==> config.mk <==
export PLATFORM = asap7
export DESIGN_NAME = disp_router_n
export DESIGN_NICKNAME = d
export VERILOG_FILES = /design/src/rtl/disp_router_n_pkg.sv /design/src/rtl/disp_fifo.sv /design/src/rtl/disp_router_n.sv
export SDC_FILE = /design/constraint.sdc
export NUM_CORES = 1
export LEC_CHECK = 0
export BUFFER_PORTS_ARGS = -buffer_cell BUFx2_ASAP7_75t_R
export CAP_MARGIN = 0
export CORE_UTILIZATION = 30
export CORNER = BC
export CTS_CLUSTER_SIZE = 24
export DETAILED_ROUTE_END_ITERATION = 8
export GPL_ROUTABILITY_DRIVEN = 0
export PLACE_DENSITY = 0.52
export SLEW_MARGIN = 20
export SYNTH_ARGS = -nofsm -noshare
export SYNTH_HDL_FRONTEND = slang
export SYNTH_SLANG_ARGS = --single-unit
==> constraint.sdc <==
# times in ps, capacitances in fF
create_clock -name clk -period 540 [get_ports clk]
set_clock_uncertainty 5 [all_clocks]
set_input_delay 162 -clock clk [delete_from_list [all_inputs] [get_ports clk]]
set_output_delay 162 -clock clk [all_outputs]
set_load 5 [all_outputs]
==> src/rtl/disp_router_n_pkg.sv <==
// Shared definitions for the N-way dispatcher: input word field positions,
// drop counter width and the saturating increment used by the drop counter.
package disp_router_n_pkg;

  localparam int DROP_CNT_W = 16;

  // Input word layout is {class, dest, payload}, class at the MSBs.
  function automatic int payload_lsb();
    return 0;
  endfunction

  function automatic int dest_lsb(input int data_w);
    return data_w;
  endfunction

  function automatic int class_lsb(input int data_w, input int dest_w);
    return data_w + dest_w;
  endfunction

  function automatic logic [DROP_CNT_W-1:0] sat_inc(input logic [DROP_CNT_W-1:0] v);
    return (v == '1) ? v : v + 1'b1;
  endfunction

endpackage

==> src/rtl/disp_fifo.sv <==
// Per-output FIFO: array storage, registered occupancy drives full/empty/almost_full.
// Head is presented as soon as the write edge has passed (no fall-through).
module disp_fifo #(
  parameter int W        = 9,
  parameter int DEPTH    = 4,
  parameter int AF_LEVEL = 3
) (
  input  logic         clk,
  input  logic         reset,
  input  logic         push,
  input  logic [W-1:0] push_data,
  input  logic         pop,
  output logic [W-1:0] head_data,
  output logic         valid,
  output logic         full,
  output logic         almost_full
);

  localparam int AW = (DEPTH > 1) ? $clog2(DEPTH) : 1;
  localparam int CW = AW + 1;

  logic [W-1:0]  mem [DEPTH];
  logic [AW-1:0] wr_ptr_reg;
  logic [AW-1:0] rd_ptr_reg;
  // Occupancy (not a pointer MSB) separates full from empty when the pointers meet.
  logic [CW-1:0] count_reg;
  logic          push_fire;
  logic          pop_fire;

  assign valid       = (count_reg != '0);
  assign full        = (count_reg == CW'(DEPTH));
  assign almost_full = (count_reg >= CW'(AF_LEVEL));
  assign push_fire   = push & ~full;
  assign pop_fire    = pop & valid;
  assign head_data   = valid ? mem[rd_ptr_reg] : '0;

  always_ff @(posedge clk) begin
    if (reset) begin
      wr_ptr_reg <= '0;
      rd_ptr_reg <= '0;
      count_reg  <= '0;
    end else begin
      if (push_fire) wr_ptr_reg <= wr_ptr_reg + 1'b1;
      if (pop_fire)  rd_ptr_reg <= rd_ptr_reg + 1'b1;
      case ({push_fire, pop_fire})
        2'b10:   count_reg <= count_reg + 1'b1;
        2'b01:   count_reg <= count_reg - 1'b1;
        default: count_reg <= count_reg;
      endcase
    end
  end

  always_ff @(posedge clk) begin
    if (push_fire && !reset) mem[wr_ptr_reg] <= push_data;
  end

endmodule

==> src/rtl/disp_router_n.sv <==
// N-way class-aware dispatcher: decodes {class,dest,payload}, rejects illegal
// words with error pulses, and queues legal words into per-output FIFOs.
module disp_router_n
  import disp_router_n_pkg::*;
#(
  parameter int DATA_W    = 8,
  parameter int DEST_W    = 1,
  parameter int CLASS_W   = 1,
  parameter int NUM_OUT   = 2,
  parameter int NUM_CLASS = 2,
  parameter int DEPTH     = 4,
  parameter int AF_LEVEL  = 3,
  parameter int DROP_MODE = 0
) (
  input  logic                         clk,
  input  logic                         reset,
  input  logic                         in_valid,
  output logic                         in_ready,
  input  logic [CLASS_W+DEST_W+DATA_W-1:0] in_data,
  output logic [NUM_OUT-1:0]           out_valid,
  input  logic [NUM_OUT-1:0]           out_ready,
  output logic [NUM_OUT*DATA_W-1:0]    out_data,
  output logic [NUM_OUT*CLASS_W-1:0]   out_class,
  output logic [NUM_OUT-1:0]           almost_full,
  output logic                         error_class,
  output logic                         error_route,
  output logic [DROP_CNT_W-1:0]        drop_cnt
);

  localparam int ENTRY_W = CLASS_W + DATA_W;

  logic [CLASS_W-1:0]    cls;
  logic [DEST_W-1:0]     dst;
  logic [DATA_W-1:0]     pay;
  logic                  class_bad;
  logic                  route_bad;
  logic                  legal;
  logic                  accept;
  logic                  target_full;
  logic                  drop;
  logic [NUM_OUT-1:0]    sel;
  logic [NUM_OUT-1:0]    push;
  logic [NUM_OUT-1:0]    fifo_full;
  logic                  error_class_reg;
  logic                  error_route_reg;
  logic [DROP_CNT_W-1:0] drop_cnt_reg;

  assign cls = in_data[class_lsb(DATA_W, DEST_W) +: CLASS_W];
  assign dst = in_data[dest_lsb(DATA_W) +: DEST_W];
  assign pay = in_data[payload_lsb() +: DATA_W];

  assign class_bad = (int'(cls) >= NUM_CLASS);
  assign route_bad = (int'(dst) >= NUM_OUT);
  assign legal     = ~class_bad & ~route_bad;

  // sel is all-zero for an out-of-range dest, so target_full is 0 there too.
  assign target_full = |(sel & fifo_full);
  assign in_ready    = ~legal | (DROP_MODE != 0) | ~target_full;
  assign accept      = in_valid & in_ready;
  assign drop        = accept & legal & target_full;

  genvar gi;
  generate
    for (gi = 0; gi < NUM_OUT; gi++) begin : g_chan
      logic [ENTRY_W-1:0] head;

      assign sel[gi]  = (int'(dst) == gi);
      assign push[gi] = accept & legal & sel[gi] & ~fifo_full[gi];

      disp_fifo #(
        .W        (ENTRY_W),
        .DEPTH    (DEPTH),
        .AF_LEVEL (AF_LEVEL)
      ) u_fifo (
        .clk         (clk),
        .reset       (reset),
        .push        (push[gi]),
        .push_data   ({cls, pay}),
        .pop         (out_ready[gi]),
        .head_data   (head),
        .valid       (out_valid[gi]),
        .full        (fifo_full[gi]),
        .almost_full (almost_full[gi])
      );

      assign out_data[gi*DATA_W +: DATA_W]    = head[DATA_W-1:0];
      assign out_class[gi*CLASS_W +: CLASS_W] = head[ENTRY_W-1 -: CLASS_W];
    end
  endgenerate

  always_ff @(posedge clk) begin
    if (reset) begin
      error_class_reg <= 1'b0;
      error_route_reg <= 1'b0;
      drop_cnt_reg    <= '0;
    end else begin
      error_class_reg <= accept & class_bad;
      error_route_reg <= accept & route_bad;
      if (drop) drop_cnt_reg <= sat_inc(drop_cnt_reg);
    end
  end

  assign error_class = error_class_reg;
  assign error_route = error_route_reg;
  assign drop_cnt    = drop_cnt_reg;

endmodule
==> asap7_excerpts/config.mk <==
# Some lines of asap7/config.mk
# A value set with ?= is a default, which the design's own settings replace.
export DONT_USE_CELLS          = *x1p*_ASAP7* *xp*_ASAP7*
export DONT_USE_CELLS          += SDF* ICG*
export MIN_ROUTING_LAYER       ?= M2
export MIN_CLK_ROUTING_LAYER   ?= M4
export MAX_ROUTING_LAYER       ?= M7
==> asap7_excerpts/tech.lef <==
# Some lines of asap7/lef/asap7_tech_1x_201209.lef
LAYER M1
  TYPE ROUTING ;
  DIRECTION VERTICAL ;
  PITCH 0.036 ;
  WIDTH 0.018 ;
END M1
LAYER M2
  TYPE ROUTING ;
  DIRECTION HORIZONTAL ;
  WIDTH 0.018 ;
  PITCH 0.045 0.036 ;
END M2
LAYER M3
  TYPE ROUTING ;
  DIRECTION VERTICAL ;
  PITCH 0.036 ;
  WIDTH 0.018 ;
END M3
LAYER M4
  TYPE ROUTING ;
  DIRECTION HORIZONTAL ;
  PITCH 0.048 ;
  WIDTH 0.024 ;
END M4
LAYER M5
  TYPE ROUTING ;
  DIRECTION VERTICAL ;
  PITCH 0.048 ;
  WIDTH 0.024 ;
END M5
LAYER M6
  TYPE ROUTING ;
  DIRECTION HORIZONTAL ;
  PITCH 0.064 ;
  WIDTH 0.032 ;
END M6
LAYER M7
  TYPE ROUTING ;
  DIRECTION VERTICAL ;
  PITCH 0.064 ;
  WIDTH 0.032 ;
  TYPE ROUTING ;
  DIRECTION VERTICAL ;
END M7
# Some lines of asap7/lef/asap7sc7p5t_28_R_1x_220121a.lef
SITE asap7sc7p5t
  CLASS CORE ;
  SIZE 0.054 BY 0.270 ;
END asap7sc7p5t
==> asap7_excerpts/setRC.tcl <==
# Some lines of asap7/setRC.tcl
# kohm/um and fF/um, for estimates until the routed wires are extracted.
set_layer_rc -layer M2 -resistance 4.62311E-02 -capacitance 1.84542E-01
set_layer_rc -layer M3 -resistance 3.63251E-02 -capacitance 1.53955E-01
set_layer_rc -layer M4 -resistance 2.03083E-02 -capacitance 1.89434E-01
set_layer_rc -layer M5 -resistance 1.93005E-02 -capacitance 1.71593E-01
set_layer_rc -layer M6 -resistance 1.18619E-02 -capacitance 1.76146E-01
set_layer_rc -layer M7 -resistance 1.25311E-02 -capacitance 1.47030E-01
set_wire_rc -signal -resistance 3.23151E-02 -capacitance 1.73323E-01
set_wire_rc -clock -resistance 5.13971E-02 -capacitance 1.44549E-01
==> asap7_excerpts/cells.lib <==
/* Excerpt of the cell library that the flow read, with its values unchanged. Cells: for some kinds
   of gate, the type with the most total area after synthesis (run 1). It also covers part of the
   worst setup path after synthesis (run 1). Delay tables are given for some arcs of that path. The
   other tables are samples, cut to their first index points. All files have the units and
   conditions of the first. Other cells, attributes and tables are omitted. */
/* asap7/lib/NLDM/asap7sc7p5t_INVBUF_RVT_FF_nldm_220122.lib.gz */
library (asap7sc7p5t_INVBUF_RVT_FF_nldm_211120) {
  delay_model : table_lookup;
  capacitive_load_unit (1,ff);
  leakage_power_unit : "1pW";
  time_unit : "1ps";
  voltage_unit : "1V";
  nom_temperature : 0;
  nom_voltage : 0.77;
  operating_conditions (PVT_0P77V_0C) {
    process : 1;
    temperature : 0;
    voltage : 0.77;
  }
  lu_table_template (delay_template_7x7_x1) {
    variable_1 : input_net_transition;
    variable_2 : total_output_net_capacitance;
  }
  cell (BUFx3_ASAP7_75t_R) {
    area : 0.08748;
    pin (Y) {
      direction : output;
      function : "A";
      timing () {
        related_pin : "A";
        timing_sense : positive_unate;
        timing_type : combinational;
        cell_fall (delay_template_7x7_x1) {
          index_1 ("5, 10, 20, 40, 80, 160, 320");
          index_2 ("1.44, 2.88, 5.76, 11.52, 23.04, 46.08, 92.16");
          values ( \
            "12.1753, 13.7857, 16.5021, 21.2998, 30.376, 48.2728, 83.9723", \
            "13.7892, 15.4008, 18.1104, 22.91, 31.9999, 49.9048, 85.5989", \
            "16.8735, 18.4813, 21.196, 26.0084, 35.091, 52.977, 88.6855", \
            "21.4569, 23.1935, 26.0286, 30.9357, 40.0614, 57.9568, 93.6266", \
            "27.9178, 29.7985, 32.795, 37.8172, 47.0131, 64.9496, 100.498", \
            "36.7644, 38.8452, 42.1467, 47.4446, 56.6964, 74.5096, 110.114", \
            "49.6091, 51.953, 55.6697, 61.3955, 71.0156, 88.8578, 124.479" \
          );
        }
      }
    }
    pin (A) {
      direction : input;
      capacitance : 0.693513;
    }
  }
  cell (INVx1_ASAP7_75t_R) {
    area : 0.04374;
    pin (Y) {
      direction : output;
      function : "!A";
      timing () {
        related_pin : "A";
        timing_sense : negative_unate;
        timing_type : combinational;
        cell_rise (delay_template_7x7_x1) {
          index_1 ("5, 10, 20, 40, 80, 160, 320");
          index_2 ("0.72, 1.44, 2.88, 5.76, 11.52, 23.04, 46.08");
          values ( \
            "5.14806, 7.10554, 10.9386, 18.4988, 33.611, 63.8098, 124.057", \
            "6.61307, 8.77241, 12.5882, 20.1878, 35.2695, 65.3812, 125.717", \
            "8.68634, 11.5546, 16.0743, 23.6779, 38.7117, 68.7532, 129.057", \
            "11.5826, 15.3862, 21.4407, 30.6086, 45.8807, 76.0423, 136.01", \
            "15.5679, 20.7902, 28.861, 41.2033, 59.6935, 89.9615, 149.886", \
            "21.3729, 28.3053, 39.0587, 55.8996, 80.5968, 117.616, 178.899", \
            "30.1036, 39.2435, 53.6985, 75.924, 109.691, 159.007, 233.942" \
          );
        }
      }
    }
    pin (A) {
      direction : input;
      capacitance : 0.683716;
    }
  }
}
/* asap7/lib/NLDM/asap7sc7p5t_OA_RVT_FF_nldm_211120.lib.gz */
library (asap7sc7p5t_OA_RVT_FF_nldm_211120) {
  power_lut_template (power_template_7x7_x1) {
    variable_1 : input_transition_time;
    variable_2 : total_output_net_capacitance;
  }
  cell (OA21x2_ASAP7_75t_R) {
    area : 0.10206;
    leakage_power () {
      value : 118.393;
    }
    pin (Y) {
      direction : output;
      function : "(A1 * B) + (A2 * B)";
      internal_power () {
        related_pin : "B";
        when : "(!A1 * A2)";
        rise_power (power_template_7x7_x1) {
          index_1 ("5, 10");
          index_2 ("1.44, 2.88");
          values ( \
            "0.2211, 0.231332", \
            "0.215092, 0.224645" \
          );
        }
      }
    }
    pin (A1) {
      direction : input;
      capacitance : 0.618357;
    }
    pin (A2) {
      direction : input;
      capacitance : 0.64849;
    }
    pin (B) {
      direction : input;
      capacitance : 0.636321;
    }
  }
}
/* asap7/lib/NLDM/asap7sc7p5t_SIMPLE_RVT_FF_nldm_211120.lib.gz */
library (asap7sc7p5t_SIMPLE_RVT_FF_nldm_250407) {
  lu_table_template (delay_template_7x7) {
    variable_1 : input_net_transition;
    variable_2 : total_output_net_capacitance;
  }
  cell (AND3x1_ASAP7_75t_R) {
    area : 0.08748;
    cell_leakage_power : 64.4823;
    leakage_power () {
      value : 64.4823;
    }
    pin (Y) {
      direction : output;
      function : "(A * B * C)";
    }
    pin (A) {
      direction : input;
      capacitance : 0.653322;
    }
    pin (B) {
      direction : input;
      capacitance : 0.612447;
    }
    pin (C) {
      direction : input;
      capacitance : 0.645417;
    }
  }
  cell (NAND2x1_ASAP7_75t_R) {
    area : 0.08748;
    cell_leakage_power : 73.0228;
    leakage_power () {
      value : 73.0228;
    }
    pin (Y) {
      direction : output;
      function : "(!A) + (!B)";
    }
    pin (A) {
      direction : input;
      capacitance : 1.07898;
    }
    pin (B) {
      direction : input;
      capacitance : 1.08055;
    }
  }
  cell (NOR2x1_ASAP7_75t_R) {
    area : 0.08748;
    pin (Y) {
      direction : output;
      function : "(!A * !B)";
      timing () {
        related_pin : "B";
        timing_sense : negative_unate;
        timing_type : combinational;
        cell_fall (delay_template_7x7) {
          index_1 ("5, 10, 20, 40, 80, 160, 320");
          index_2 ("0.72, 1.44, 2.88, 5.76, 11.52, 23.04, 46.08");
          values ( \
            "5.76459, 7.58798, 11.061, 17.8188, 31.1867, 57.8425, 111.108", \
            "7.09374, 9.07232, 12.5792, 19.3799, 32.7821, 59.4597, 112.744", \
            "8.81029, 11.4265, 15.6103, 22.5113, 35.9617, 62.696, 115.993", \
            "11.1162, 14.5169, 20.0074, 28.5541, 42.3803, 69.1332, 122.453", \
            "14.1667, 18.6409, 25.8586, 37.1815, 54.4579, 82.1005, 135.469", \
            "18.2503, 24.149, 33.5791, 48.4299, 71.3225, 106.142, 161.47", \
            "23.5388, 31.4111, 43.8414, 63.4648, 93.5587, 139.744, 209.659" \
          );
        }
      }
    }
    pin (A) {
      direction : input;
      capacitance : 1.08944;
    }
    pin (B) {
      direction : input;
      capacitance : 1.10419;
    }
  }
  cell (OR4x1_ASAP7_75t_R) {
    area : 0.10206;
    cell_leakage_power : 68.2901;
    leakage_power () {
      value : 68.2901;
    }
    pin (Y) {
      direction : output;
      function : "(A) + (B) + (C) + (D)";
    }
    pin (A) {
      direction : input;
      capacitance : 0.65693;
    }
    pin (B) {
      direction : input;
      capacitance : 0.613645;
    }
    pin (C) {
      direction : input;
      capacitance : 0.612334;
    }
    pin (D) {
      direction : input;
      capacitance : 0.630443;
    }
  }
}
/* asap7/lib/NLDM/asap7sc7p5t_SEQ_RVT_FF_nldm_220123.lib */
library (asap7sc7p5t_SEQ_RVT_FF_nldm_220123) {
  power_lut_template (passive_power_template_7x1) {
    variable_1 : input_transition_time;
  }
  cell (DFFHQNx1_ASAP7_75t_R) {
    area : 0.2916;
    leakage_power () {
      value : 150.698;
    }
    pin (QN) {
      direction : output;
      function : "IQN";
    }
    pin (CLK) {
      direction : input;
      capacitance : 0.52201;
      internal_power () {
        when : "(!D * !QN)";
        fall_power (passive_power_template_7x1) {
          index_1 ("5, 10, 20");
          values ( \
            "0.729938, 0.724046, 0.718802" \
          );
        }
      }
    }
    pin (D) {
      direction : input;
      capacitance : 0.62135;
    }
    ff (IQN,IQNN) {
      clocked_on : "CLK";
      next_state : "!D";
    }
  }
}
# ---- Cells and area after synthesis (run 1), for the excerpt's cell types
# lib_cell count area_um2
set synth_cells_by_type {}
lappend synth_cells_by_type {DFFHQNx1 90 26.244}
lappend synth_cells_by_type {OA21x2 58 5.919}
lappend synth_cells_by_type {NAND2x1 44 3.849}
lappend synth_cells_by_type {OR4x1 37 3.776}
lappend synth_cells_by_type {AND3x1 41 3.587}
lappend synth_cells_by_type {INVx1 80 3.499}
lappend synth_cells_by_type {BUFx3 10 0.875}
lappend synth_cells_by_type {NOR2x1 2 0.175}
lappend synth_cells_by_type {{types not in the excerpt (26)} 191 19.683}
lappend synth_cells_by_type {total 553 67.607}

# ---- Worst setup path after synthesis (run 1), arc by arc
# OpenSTA, ideal clock, no wires.
dict set report synth_path_start {
  path_type {input -> output}
  input_arrival_ps 162.0
}
# lib_cell pins edge_in_out input_slew_ps fanout load_cap_fF arc_delay_ps t_out_ps
set synth_arcs {}
lappend synth_arcs {BUFx3 {A to Y} {fall to fall} 0.0 8 6.06 15.1 177.1}
lappend synth_arcs {INVx1 {A to Y} {fall to rise} 13.2 2 1.23 9.0 186.1}
lappend synth_arcs {AND3x1 {B to Y} {rise to rise} 11.0 1 1.10 19.3 205.4}
lappend synth_arcs {NOR2x1 {B to Y} {rise to fall} 11.6 1 5.00 18.1 223.5}
dict set report synth_capture {
  arrival_ps 223.5
  required_ps 373.0
  path_slack_ps 149.5
}

==> metrics.md, run 1 <==
| Metric | Value |
|---|---|
| Global-route wire length before repair | `2.141 mm` |
| Resized cells post-CTS | `0` |
| RSZ-0062 raised after global routing | `no` |
| Hold Path Stages | `2` |
| Area grow syn2layout | `5.133%` |
| Grt total ovfl | `0` |
| Fillers | `1037` |
| Net Sw Power | `0.1967 mW` |
| Hold Slack | `40.01 ps` |
| Initial DRC count | `65` |
| Nets@finish | `571` |
| Fin crit share | `80.56%` |
| Clock-pin slew on the worst setup and hold paths | `20 ps` |
| Clk network pwr share | `24.0%` |
| Pint | `0.4878 mW` |
| Most common cell after layout, fill and taps aside | `DFFHQNx1` |
| Worst r2r dst | `g_chan[0].u_fifo.mem[2][0]` |
| Hold-fix buffers, CTS | `0` |
| Ratio of cells with drive above 1 in the final layout | `30.66%` |
| Post-Route WL | `1.371 mm` |
| Pins over their slew limit | `0` |
| Most frequent cells in the layout | `DFFHQNx1, INVx1, OA21x2, NAND2x1, AND3x1` |
| Vias in the first global route | `4232` |
| Die span in y | `17.01 um` |
| Hold Vio Cnt, Final | `0` |
| Vias post-DR | `4635` |
| Starting Density | `30.44%` |
| Max FFs per register | `72` |
| R2R setup slack | `305 ps` |
| Critical path type | `reg -> out` |
| Die ar. | `289.4 sq um` |
| TNS Setup | `0 ps` |
| Routed wl M4 | `79 um` |
| Hold EP | `g_chan[1].u_fifo.mem[2][8]` |
| Routed len/inst | `2.043 um` |
| Slew @ Worst Pin | `219.3 ps` |
| Die width | `17.01 um` |
| Setup violators final | `0` |
| HP Start | `g_chan[1].u_fifo.mem[2][8]` |
| DR vias/cell | `6.908` |
| Mean post-synth cell area | `0.1223 sq um` |
| Core area | `222.1 sq um` |
| Post-layout min period | `435.0 ps` |
| Largest area contributor in the netlist | `DFFHQNx1` |
| Diodes inserted | `0` |
| Reg-to-Reg Start | `g_chan[0].u_fifo.count_reg[0]` |
| Setup bufs post-CTS | `0` |
| Detailed-route DRC error count | `0` |
| Fin area | `71.08 sq um` |
| Power Total | `0.6846 mW` |
| Mapped cell area | `67.61 sq um` |
| Power per cell area | `9632 nW/um^2` |
| TritonCTS clock tree | `built` |
| Total I/O pin count | `56` |
| Placed inst area | `69.24 sq um` |
| Comb pwr share | `23.4%` |
| Pre-CTS setup slack | `131.4 ps` |
| Bufs on Longest Clock Path | `2` |
| Startpoint types | `flop` |
| CP Data Required Time | `373 ps` |
| Number of cells produced by synthesis | `553` |
| Drt first pass iters | `4` |
| Outcome | `complete, no violations` |
| Cell Chain, Critical Path | `OA211x2, OA21x2, BUFx2` |
| Worst hold path class | `reg -> reg` |
| # clock sinks | `90` |
| Worst skew pair latency | `49 ps` |
| Slowest cell delay on critical path | `117 ps` |
| TritonCTS buffer count | `9` |
| WL M2 | `604 um` |
| Setup ws final | `105.0 ps` |
| VDD IR max | `1803 uV` |
| Max-Cap Viols | `0` |
| Reg2reg path depth | `5` |
| Post-DRT Antenna Nets | `0` |
| Share of the synthesized area in the top cell type | `38.82%` |
| Critical path's slowest cell | `DFFHQNx1` |
| DP HPWL | `943.7 um` |
| CP max FO | `36` |
| Part of the power in registers | `52.7%` |
| Sequential element share of the synthesized area | `38.82%` |
| FMAX | `2299 MHz` |
| Synth area leaders | `DFFHQNx1, OA21x2, OA211x2` |
| Rows | `55` |
| CTS H-tree lvls | `3` |
| LEAKAGE | `43.17 nW` |
| Synth Register Bits | `90` |
| Yosys warns | `1` |
| Critical path data arrival time | `268 ps` |
| CTS root buf | `BUFx4` |
| Worst Setup End Kind | `primary output` |
| Gr usage total | `5.874%` |
| Number of different library cells in the post-synthesis netlist | `34` |
| Rel. slew slack | `31.47%` |
| Largest net degree at the start of global routing | `37` |
| M3 wire length | `631 um` |
| Switching part of the total power | `28.74%` |
| Port buffer count | `37` |
-- critical path, delay by kind of cell, from the launching register on --
family                 cells  cell delay [ps]
AO/OA/AOI/OAI              2               73
buffers and inverters      1               19
flip-flops                 1              117
-- through the flow --
| step | std cells | util [%] |
|---|---|---|
| 5_1_grt | 671 | 32.00 |
| 4_1_cts | 671 | 32.00 |
| 2_1_floorplan | 570 | - |
| 3_3_place_gp | 655 | 31.17 |
| 6_report | 671 | 32.00 |
| 3_5_place_dp | 655 | 31.17 |
-- cell usage after synthesis, drive strengths merged --
| library cell | number |
|---|---|
| XNOR2 | 6 |
| AO21 | 39 |
| AND3 | 41 |
| OR3 | 5 |
| OA31 | 1 |
| DFFHQN | 90 |
| NAND3 | 2 |
| AOI22 | 1 |
| OAI21 | 4 |
| OR4 | 37 |
| NOR3 | 4 |
| OA211 | 38 |
| AO211 | 1 |
| BUF | 64 |
| NOR2 | 3 |
| AOI21 | 15 |
| AOI211 | 1 |
| TIELO | 1 |
| INV | 80 |
| AND2 | 8 |
| OA21 | 58 |
| NAND2 | 44 |
| AND4 | 6 |
| OR2 | 3 |
| AO31 | 1 |
-- power by group through the flow --
stage                     registers [mW]  logic, mW  clock network [mW]
after detailed placement           0.371      0.159                   0
after global placement             0.371      0.159                   0
after CTS                          0.361      0.160               0.166
after floorplan                    0.363      0.152                   0
final                              0.361      0.160               0.164
after global routing               0.363      0.168               0.173
-- area by class of cell --
class / instances / area, sq um / area share [%]
clock buffers: 13 / 1.618 / 2.277
tie cells: 18 / 0.7873 / 1.108
multi-input cells: 318 / 32.63 / 45.91
flip-flops and latches: 90 / 26.24 / 36.92
clock inverters: 3 / 0.2187 / 0.3077
repair buffers: 39 / 2.872 / 4.041
well taps: 110 / 3.208 / 4.513
inverters: 80 / 3.499 / 4.923
-- metal layers --
layer,global-route usage [%],vias to the layer above,share of wire (%)
M4,1.457,50,5.8
M7,0,-,0
M5,2.265,0,4.0
M2,14.08,2544,44
M6,0,0,0
M1,-,1844,-
M3,11.00,197,46
-- how the worst max path moves through the flow --
stage                from  cells after the start           to
2_1_floorplan  in_data[8]                      4     in_ready
3_3_place_gp   in_data[8]                      5     in_ready
3_5_place_dp   in_data[8]                      5     in_ready
4_1_cts              flop                      3  out_data[0]
5_1_grt              flop                      3  out_data[4]
6_report             flop                      3  out_data[4]
-- kinds of logic after synthesis --
kind of cell | after synthesis | share of synthesized area [%]
buf+inv | 144 | 12.85
xor+xnor | 6 | 1.445
compound gates | 159 | 25.12
simple gates | 153 | 21.70
flops | 90 | 38.82
other cells | 1 | 0.06470
Power figures use the tool's default switching activity.
==> run 2: changes to the inputs <==
Clock period 540 ps to 460 ps, I/O delays scaled along.
==> run 2 against run 1 <==
Compared with the run above:
- die area is the same
- flip-flop and latch count stayed put
- count of clock-buffer cells in the layout grew 2
- core utilization barely moved
- non-clock buffer count rose by 1
- routed wire length increased by 1.8%
- via count is 1.0% higher
- global-route usage is 0.12 points higher
- critical endpoint is now out_data[3]
- sequential power increased by 17%
- first-iteration DRC count grew to 2.6 times the previous value
- critical path depth is the same
- clock power rose by 10%
- largest cell class unchanged
==> metrics.md, run 2 (synthesized netlist as in run 1, its figures left out) <==
| Metric | Value |
|---|---|
| Outcome | `complete, no violations` |
| Worst r2r dst | `g_chan[0].u_fifo.mem[2][6]` |
| TNS Setup | `0 ps (unchanged)` |
| Comb pwr share | `23.8% (+0.4 points)` |
| Most frequent cells in the layout | `DFFHQNx1, INVx1, OA21x2, NAND2x1, AND3x1` |
| Total I/O pin count | `56 (unchanged)` |
| Largest net degree at the start of global routing | `37 (unchanged)` |
| Ratio of cells with drive above 1 in the final layout | `30.78% (+0.12 points)` |
| DR vias/cell | `6.967 (+0.86%)` |
| Rows | `55 (unchanged)` |
| Die span in y | `17.01 um (unchanged)` |
| Max FFs per register | `72 (unchanged)` |
| Hold Vio Cnt, Final | `0 (unchanged)` |
| Vias post-DR | `4682 (+1.0%)` |
| Setup bufs post-CTS | `0 (unchanged)` |
| Hold Slack | `39.98 ps (-0.02250 ps)` |
| LEAKAGE | `43.28 nW (+0.27%)` |
| Starting Density | `30.44% (unchanged)` |
| Setup violators final | `0 (unchanged)` |
| Core area | `222.1 sq um (unchanged)` |
| Reg2reg path depth | `5 (unchanged)` |
| Detailed-route DRC error count | `0 (unchanged)` |
| Bufs on Longest Clock Path | `2 (unchanged)` |
| Diodes inserted | `0 (unchanged)` |
| Clock-pin slew on the worst setup and hold paths | `19 ps (about the same)` |
| Hold-fix buffers, CTS | `0 (unchanged)` |
| # clock sinks | `90 (unchanged)` |
| CP Data Required Time | `317 ps (-56 ps)` |
| DP HPWL | `967.4 um (+2.5%)` |
| Gr usage total | `5.990% (+0.12 points)` |
| Port buffer count | `37 (unchanged)` |
| CP max FO | `14 (-61%)` |
| TritonCTS clock tree | `built` |
| Switching part of the total power | `28.83% (+0.099 points)` |
| Vias in the first global route | `4294 (+1.5%)` |
| Pint | `0.5642 mW (+16%)` |
| Part of the power in registers | `53.4% (+0.7 points)` |
| Routed len/inst | `2.076 um (+1.6%)` |
| M3 wire length | `661 um (+4.8%)` |
| Die ar. | `289.4 sq um (unchanged)` |
| Startpoint types | `flop` |
| Die width | `17.01 um (unchanged)` |
| TritonCTS buffer count | `9 (unchanged)` |
| Rel. slew slack | `57.89% (+26 points)` |
| Post-DRT Antenna Nets | `0 (unchanged)` |
| Top sig layer | `M5` |
| Power per cell area | `11160 nW/um^2 (+16%)` |
| Critical path type | `reg -> out` |
| Clk network pwr share | `22.8% (-1.2 points)` |
| Pins over their slew limit | `0 (unchanged)` |
| Net Sw Power | `0.2286 mW (+16%)` |
| Global-route wire length before repair | `2.180 mm (+1.8%)` |
| Worst skew pair latency | `49 ps (about the same)` |
| Reg-to-Reg Start | `g_chan[0].u_fifo.count_reg[0]` |
| CTS root buf | `BUFx4` |
| Fin crit share | `79.54%` |
| Setup ws final | `94.11 ps (-10.87 ps)` |
| Most common cell after layout, fill and taps aside | `DFFHQNx1` |
| Slew @ Worst Pin | `134.8 ps (-84.56 ps)` |
| Resized cells post-CTS | `0 (unchanged)` |
| HP Start | `g_chan[1].u_fifo.mem[2][2]` |
| Worst hold path class | `reg -> reg` |
| Post-layout min period | `365.9 ps` |
| Pre-CTS setup slack | `100.2 ps (-31.21 ps)` |
| FMAX | `2733 MHz` |
| VDD IR max | `2085 uV (+16%)` |
| WL M2 | `595 um (-1.5%)` |
| Post-Route WL | `1.395 mm (+1.8%)` |
| Hold Path Stages | `2 (unchanged)` |
| Drt first pass iters | `4 (unchanged)` |
| Grt total ovfl | `0 (unchanged)` |
| Routed wl M4 | `87 um (+10%)` |
| Hold EP | `g_chan[1].u_fifo.mem[2][2]` |
| Max-Cap Viols | `0 (unchanged)` |
| Area grow syn2layout | `5.112% (about the same)` |
| Initial DRC count | `171 (+160%)` |
| Critical path data arrival time | `223 ps (-45 ps)` |
| Nets@finish | `572 (+0.18%)` |
| R2R setup slack | `229 ps (-75 ps)` |
| Crit. Startpoint | `g_chan[0].u_fifo.count_reg[0]` |
| CTS H-tree lvls | `3 (unchanged)` |
| Worst Setup End Kind | `primary output` |
| RSZ-0062 raised after global routing | `no` |
==> run 2: changes by cell type in the layout (fill, tap and decap cells not counted), sizes merged <==
cell	change
BUF	+3
INV	-2
==> run 2: power groups by stage <==
stage | sequential (mW) | combinational, mW | clock (mW)
after CTS | 0.424 | 0.188 | 0.183
after floorplan | 0.426 | 0.179 | 0
final | 0.423 | 0.188 | 0.181
after global routing | 0.426 | 0.198 | 0.192
after global placement | 0.435 | 0.186 | 0
after detailed placement | 0.436 | 0.187 | 0
==> run 2: final cells by class <==
| type | instances | area [sq um] |
|---|---|---|
| fillers | 1036 | 151.1 |
| clock buffers | 15 | 1.604 |
| clock inverters | 1 | 0.07290 |
| inverters | 80 | 3.499 |
| flip-flops and latches | 90 | 26.24 |
| well taps | 110 | 3.208 |
| repair buffers | 40 | 3.018 |
| multi-input cells | 318 | 32.63 |
| tie cells | 18 | 0.7873 |
==> run 2: how the worst max path moves through the flow <==
| stage | endpoint | slack, ps | cells after the start |
|---|---|---|---|
| after floorplan | in_ready | 118 | 4 |
| after global placement | in_ready | 101 | 5 |
| after detailed placement | in_ready | 100 | 5 |
| after CTS | out_data[0] | 94 | 3 |
| after global routing | out_data[3] | 84 | 3 |
| final | out_data[3] | 94 | 3 |
==> run 2: per-stage QoR <==
step	total power [mW]	std cells	cell area (sq um)	util, %
after floorplan	0.6047	570	68.35	-
after global placement	0.6217	656	69.39	31.24
after CTS	0.7959	672	71.06	31.99
final	0.7929	672	71.06	31.99
after detailed placement	0.6232	656	69.39	31.24
after global routing	0.8160	672	71.06	31.99
==> run 2: critical path: stages, from the launching register on <==
cell and delay [ps]:
DFFHQNx1 63, NAND3x1 60, OA21x2 26, BUFx2 19
==> run 2: metal layers <==
layer  vias to the layer above  global-route usage (%)
M6                           0                       0
M1                        1845                       -
M7                           -                       0
M5                           0                   2.123
M3                         233                   11.22
M4                          54                   1.416
M2                        2550                   14.59
==> run 3: changes to the inputs <==
Settings changed: ABC_AREA set to 1.
Clock period 460 ps to 350 ps, I/O delays scaled along.
==> run 3 against run 2 <==
Compared with the run above:
- cell count shrank 4.5%
- critical endpoint is now out_data[0]
- setup slack lost 79 ps
- count of clock-buffer cells in the layout is the same
- critical path depth grew 2
- via count shrank 12%
- die area shrank 4.7%
- register-to-register slack lost 83 ps
- sequential power grew 48%
- first-iteration DRC count shrank 72%
- largest power group is now combinational logic
- critical path type unchanged
- core utilization grew 1.6 points
- non-clock buffer count grew 2
- global-route usage shrank 0.55 points
==> metrics.md, run 3 <==
| Metric | Value |
|---|---|
| Grt total ovfl | `0 (unchanged)` |
| Post-Route WL | `1.230 mm (-12%)` |
| DR vias/cell | `6.430 (-7.7%)` |
| Die width | `16.61 um (-2.4%)` |
| Pins over their slew limit | `0 (unchanged)` |
| Die span in y | `16.61 um (-2.4%)` |
| Sequential element share of the synthesized area | `40.99% (+2.2 points)` |
| Routed wl M4 | `78 um (-10%)` |
| Post-layout min period | `335.3 ps` |
| Fin area | `70.09 sq um (-1.4%)` |
| Hold-fix buffers, CTS | `0 (unchanged)` |
| Number of cells produced by synthesis | `502 (-9.2%)` |
| Gr usage total | `5.444% (-0.55 points)` |
| Reg-to-Reg Start | `g_chan[0].u_fifo.count_reg[1]` |
| Critical path data arrival time | `225 ps (+2 ps)` |
| Synth area leaders | `DFFHQNx1, OA21x2, AO21x1` |
| Startpoint types | `flop` |
| Power per cell area | `23440 nW/um^2 (+110%)` |
| Worst Setup End Kind | `primary output` |
| Vias in the first global route | `3901 (-9.2%)` |
| Outcome | `complete, no violations` |
| # clock sinks | `90 (unchanged)` |
| Synth Register Bits | `90 (unchanged)` |
| Total I/O pin count | `56 (unchanged)` |
| Post-layout util | `33.59% (+1.6 points)` |
| Clock-pin slew on the worst setup and hold paths | `19 ps (about the same)` |
| Mapped cell area | `64.02 sq um (-5.3%)` |
| Slew @ Worst Pin | `107.6 ps (-27.20 ps)` |
| Fillers | `971 (-6.3%)` |
| Ratio of cells with drive above 1 in the final layout | `28.92% (-1.9 points)` |
| Yosys warns | `1 (unchanged)` |
| CP Data Required Time | `240 ps (-77 ps)` |
| Vias post-DR | `4128 (-12%)` |
| Rows | `53 (-3.6%)` |
| Critical path type | `reg -> out` |
| Crit-path most repeated cell | `AO21x1` |
| CTS H-tree lvls | `3 (unchanged)` |
| Largest net degree at the start of global routing | `20 (-46%)` |
| Async set-or-reset flop fraction in the synthesized netlist | `0% (unchanged)` |
| Placed inst area | `67.68 sq um (-2.5%)` |
| CTS root buf | `BUFx4` |
| Setup violators final | `0 (unchanged)` |
| M3 wire length | `593 um (-10%)` |
| HP Start | `g_chan[0].u_fifo.mem[3][4]` |
| TNS Setup | `0 ps (unchanged)` |
| Crit path depth | `5 (+2)` |
| Diodes inserted | `0 (unchanged)` |
| Post-synth top flop | `DFFHQNx1` |
| Mean post-synth cell area | `0.1275 sq um (+4.3%)` |
| Resized cells post-CTS | `0 (unchanged)` |
| Area grow syn2layout | `9.474%` |
| TritonCTS buffer count | `9 (unchanged)` |
| Worst Path Buf+Inv | `2 (+1)` |
| TritonCTS clock tree | `built` |
| Port buffer count | `37 (unchanged)` |
| Largest area contributor in the netlist | `DFFHQNx1` |
| Worst Setup EP | `out_data[0]` |
| RSZ-0062 raised after global routing | `no` |
| VDD IR max | `4147 uV (+99%)` |
| Worst r2r dst | `g_chan[0].u_fifo.mem[1][5]` |
| Drt first pass iters | `3 (-1)` |
| Most frequent cells in the layout | `DFFHQNx1, AO21x1, NAND2x1, OA21x2, AOI21x1` |
| Cell Chain, Critical Path | `INVx1, AO21x1, AO21x1, AOI21x1, BUFx2` |
| DP HPWL | `838 um (-13%)` |
| Max-Cap Viols | `0 (unchanged)` |
| Detailed-route DRC error count | `0 (unchanged)` |
| Global-route wire length before repair | `1.920 mm (-12%)` |
| R2R setup slack | `146 ps (-83 ps)` |
| Fin crit share | `95.80%` |
| CP max FO | `10 (-4)` |
| Nets@finish | `546 (-4.5%)` |
| Reg2reg path depth | `7 (+2)` |
| Routed len/inst | `1.916 um (-7.7%)` |
| Worst skew pair latency | `48 ps (about the same)` |
| Rel. slew slack | `66.39% (+8.5 points)` |
| Worst hold path class | `reg -> reg` |
| Setup bufs post-CTS | `0 (unchanged)` |
| Initial DRC count | `48 (-72%)` |
| Synth cell count leaders | `DFFHQNx1, AO21x1, NAND2x1, OA21x2, AOI21x1` |
| WL M2 | `521 um (-12%)` |
| Slowest cell delay on critical path | `64 ps (about the same)` |
| Max FFs per register | `72 (unchanged)` |
| Crit-path leading delay family | `flip-flops` |
| Hold Vio Cnt, Final | `0 (unchanged)` |
| Most common cell after layout, fill and taps aside | `DFFHQNx1` |
| Core area | `208.6 sq um (-6.1%)` |
| Most frequent cell after synthesis | `DFFHQNx1` |
| Critical path's slowest cell | `DFFHQNx1` |
| FMAX | `2982 MHz` |
| Share of the synthesized area in the top cell type | `40.99% (+2.2 points)` |
| Die ar. | `275.8 sq um (-4.7%)` |
| LEAKAGE | `42.36 nW (-2.1%)` |
| Bufs on Longest Clock Path | `2 (unchanged)` |
| Number of different library cells in the post-synthesis netlist | `26 (-24%)` |
| Starting Density | `30.68% (+0.25 points)` |
| Post-DRT Antenna Nets | `0 (unchanged)` |
| Hold Slack | `38.36 ps (-1.620 ps)` |
-- run 3: cell types whose count changed in the layout (fill, tap and decap cells not counted), moves of 22 or more --
cell and change:
AND3x1 -36, AO21x1 +38, AOI21x1 +28, INVx1 -41, NAND2x1 +30, NOR2x1 +22
OA211x2 -38, OR4x1 -36
-- run 3: metal layers --
metal,global-route usage [%],vias up,share of wire (%)
M3,10.81,166,48
M6,0,0,0
M5,1.719,0,2.9
M7,0,-,0
M1,-,1672,-
M2,12.47,2241,42
M4,1.505,49,6.3
-- run 3: layout make-up --
type,instances,area (sq um),area share [%]
timing repair buffer,42,3.135,4.473
clock buffer,15,2.333,3.328
tie,18,0.7873,1.123
inverter,41,1.837,2.621
tap,106,3.091,4.410
sequential,90,26.24,37.45
multi-input combinational,329,32.59,46.49
clock inverter,1,0.07290,0.1040
-- run 3: how the worst min path moves through the flow --
stage | end | slack (ps) | cells after the start
finish | g_chan[0].u_fifo.mem[3][4] | 38 | 3
global route | g_chan[1].u_fifo.mem[3][4] | 41 | 2
detailed placement | g_chan[0].u_fifo.mem[3][0] | 38 | 3
floorplan | flop | 37 | 1
CTS | g_chan[0].u_fifo.mem[3][0] | 39 | 3
global placement | flop | 38 | 1
-- run 3: per-stage QoR --
step | setup slack, ps | instances | power (mW)
CTS | 13.29 | 642 | 1.657
finish | 14.70 | 642 | 1.643
global route | 4.387 | 642 | 1.696
detailed placement | 56.66 | 626 | 1.355
floorplan | 83.86 | 519 | 1.235
global placement | 57.10 | 626 | 1.351
-- run 3: cell families after synthesis --
family	Yosys count	synth area share (%)
and+or+nand+nor	131	19.77
xor gates and xnor gates	2	0.5010
DFF	90	40.99
other	1	0.06832
AOI/OAI and AO/OA	196	30.63
buffers and inverters	82	8.039
-- run 3: report_power, final --
part,switching [mW],internal [mW],total [mW]
Combinational,0.397,0.305,0.703
Clock,0.137,0.175,0.312
Sequential,0.0712,0.557,0.628
-- run 3: worst register-to-register path: stages (launching register included) --
cell      delay (ps)
DFFHQNx1          52
NAND2x2           14
OAI21x1           18
NOR2x2            21
NAND2x2           19
INVx3              9
NAND2x2           29
OA21x2            31
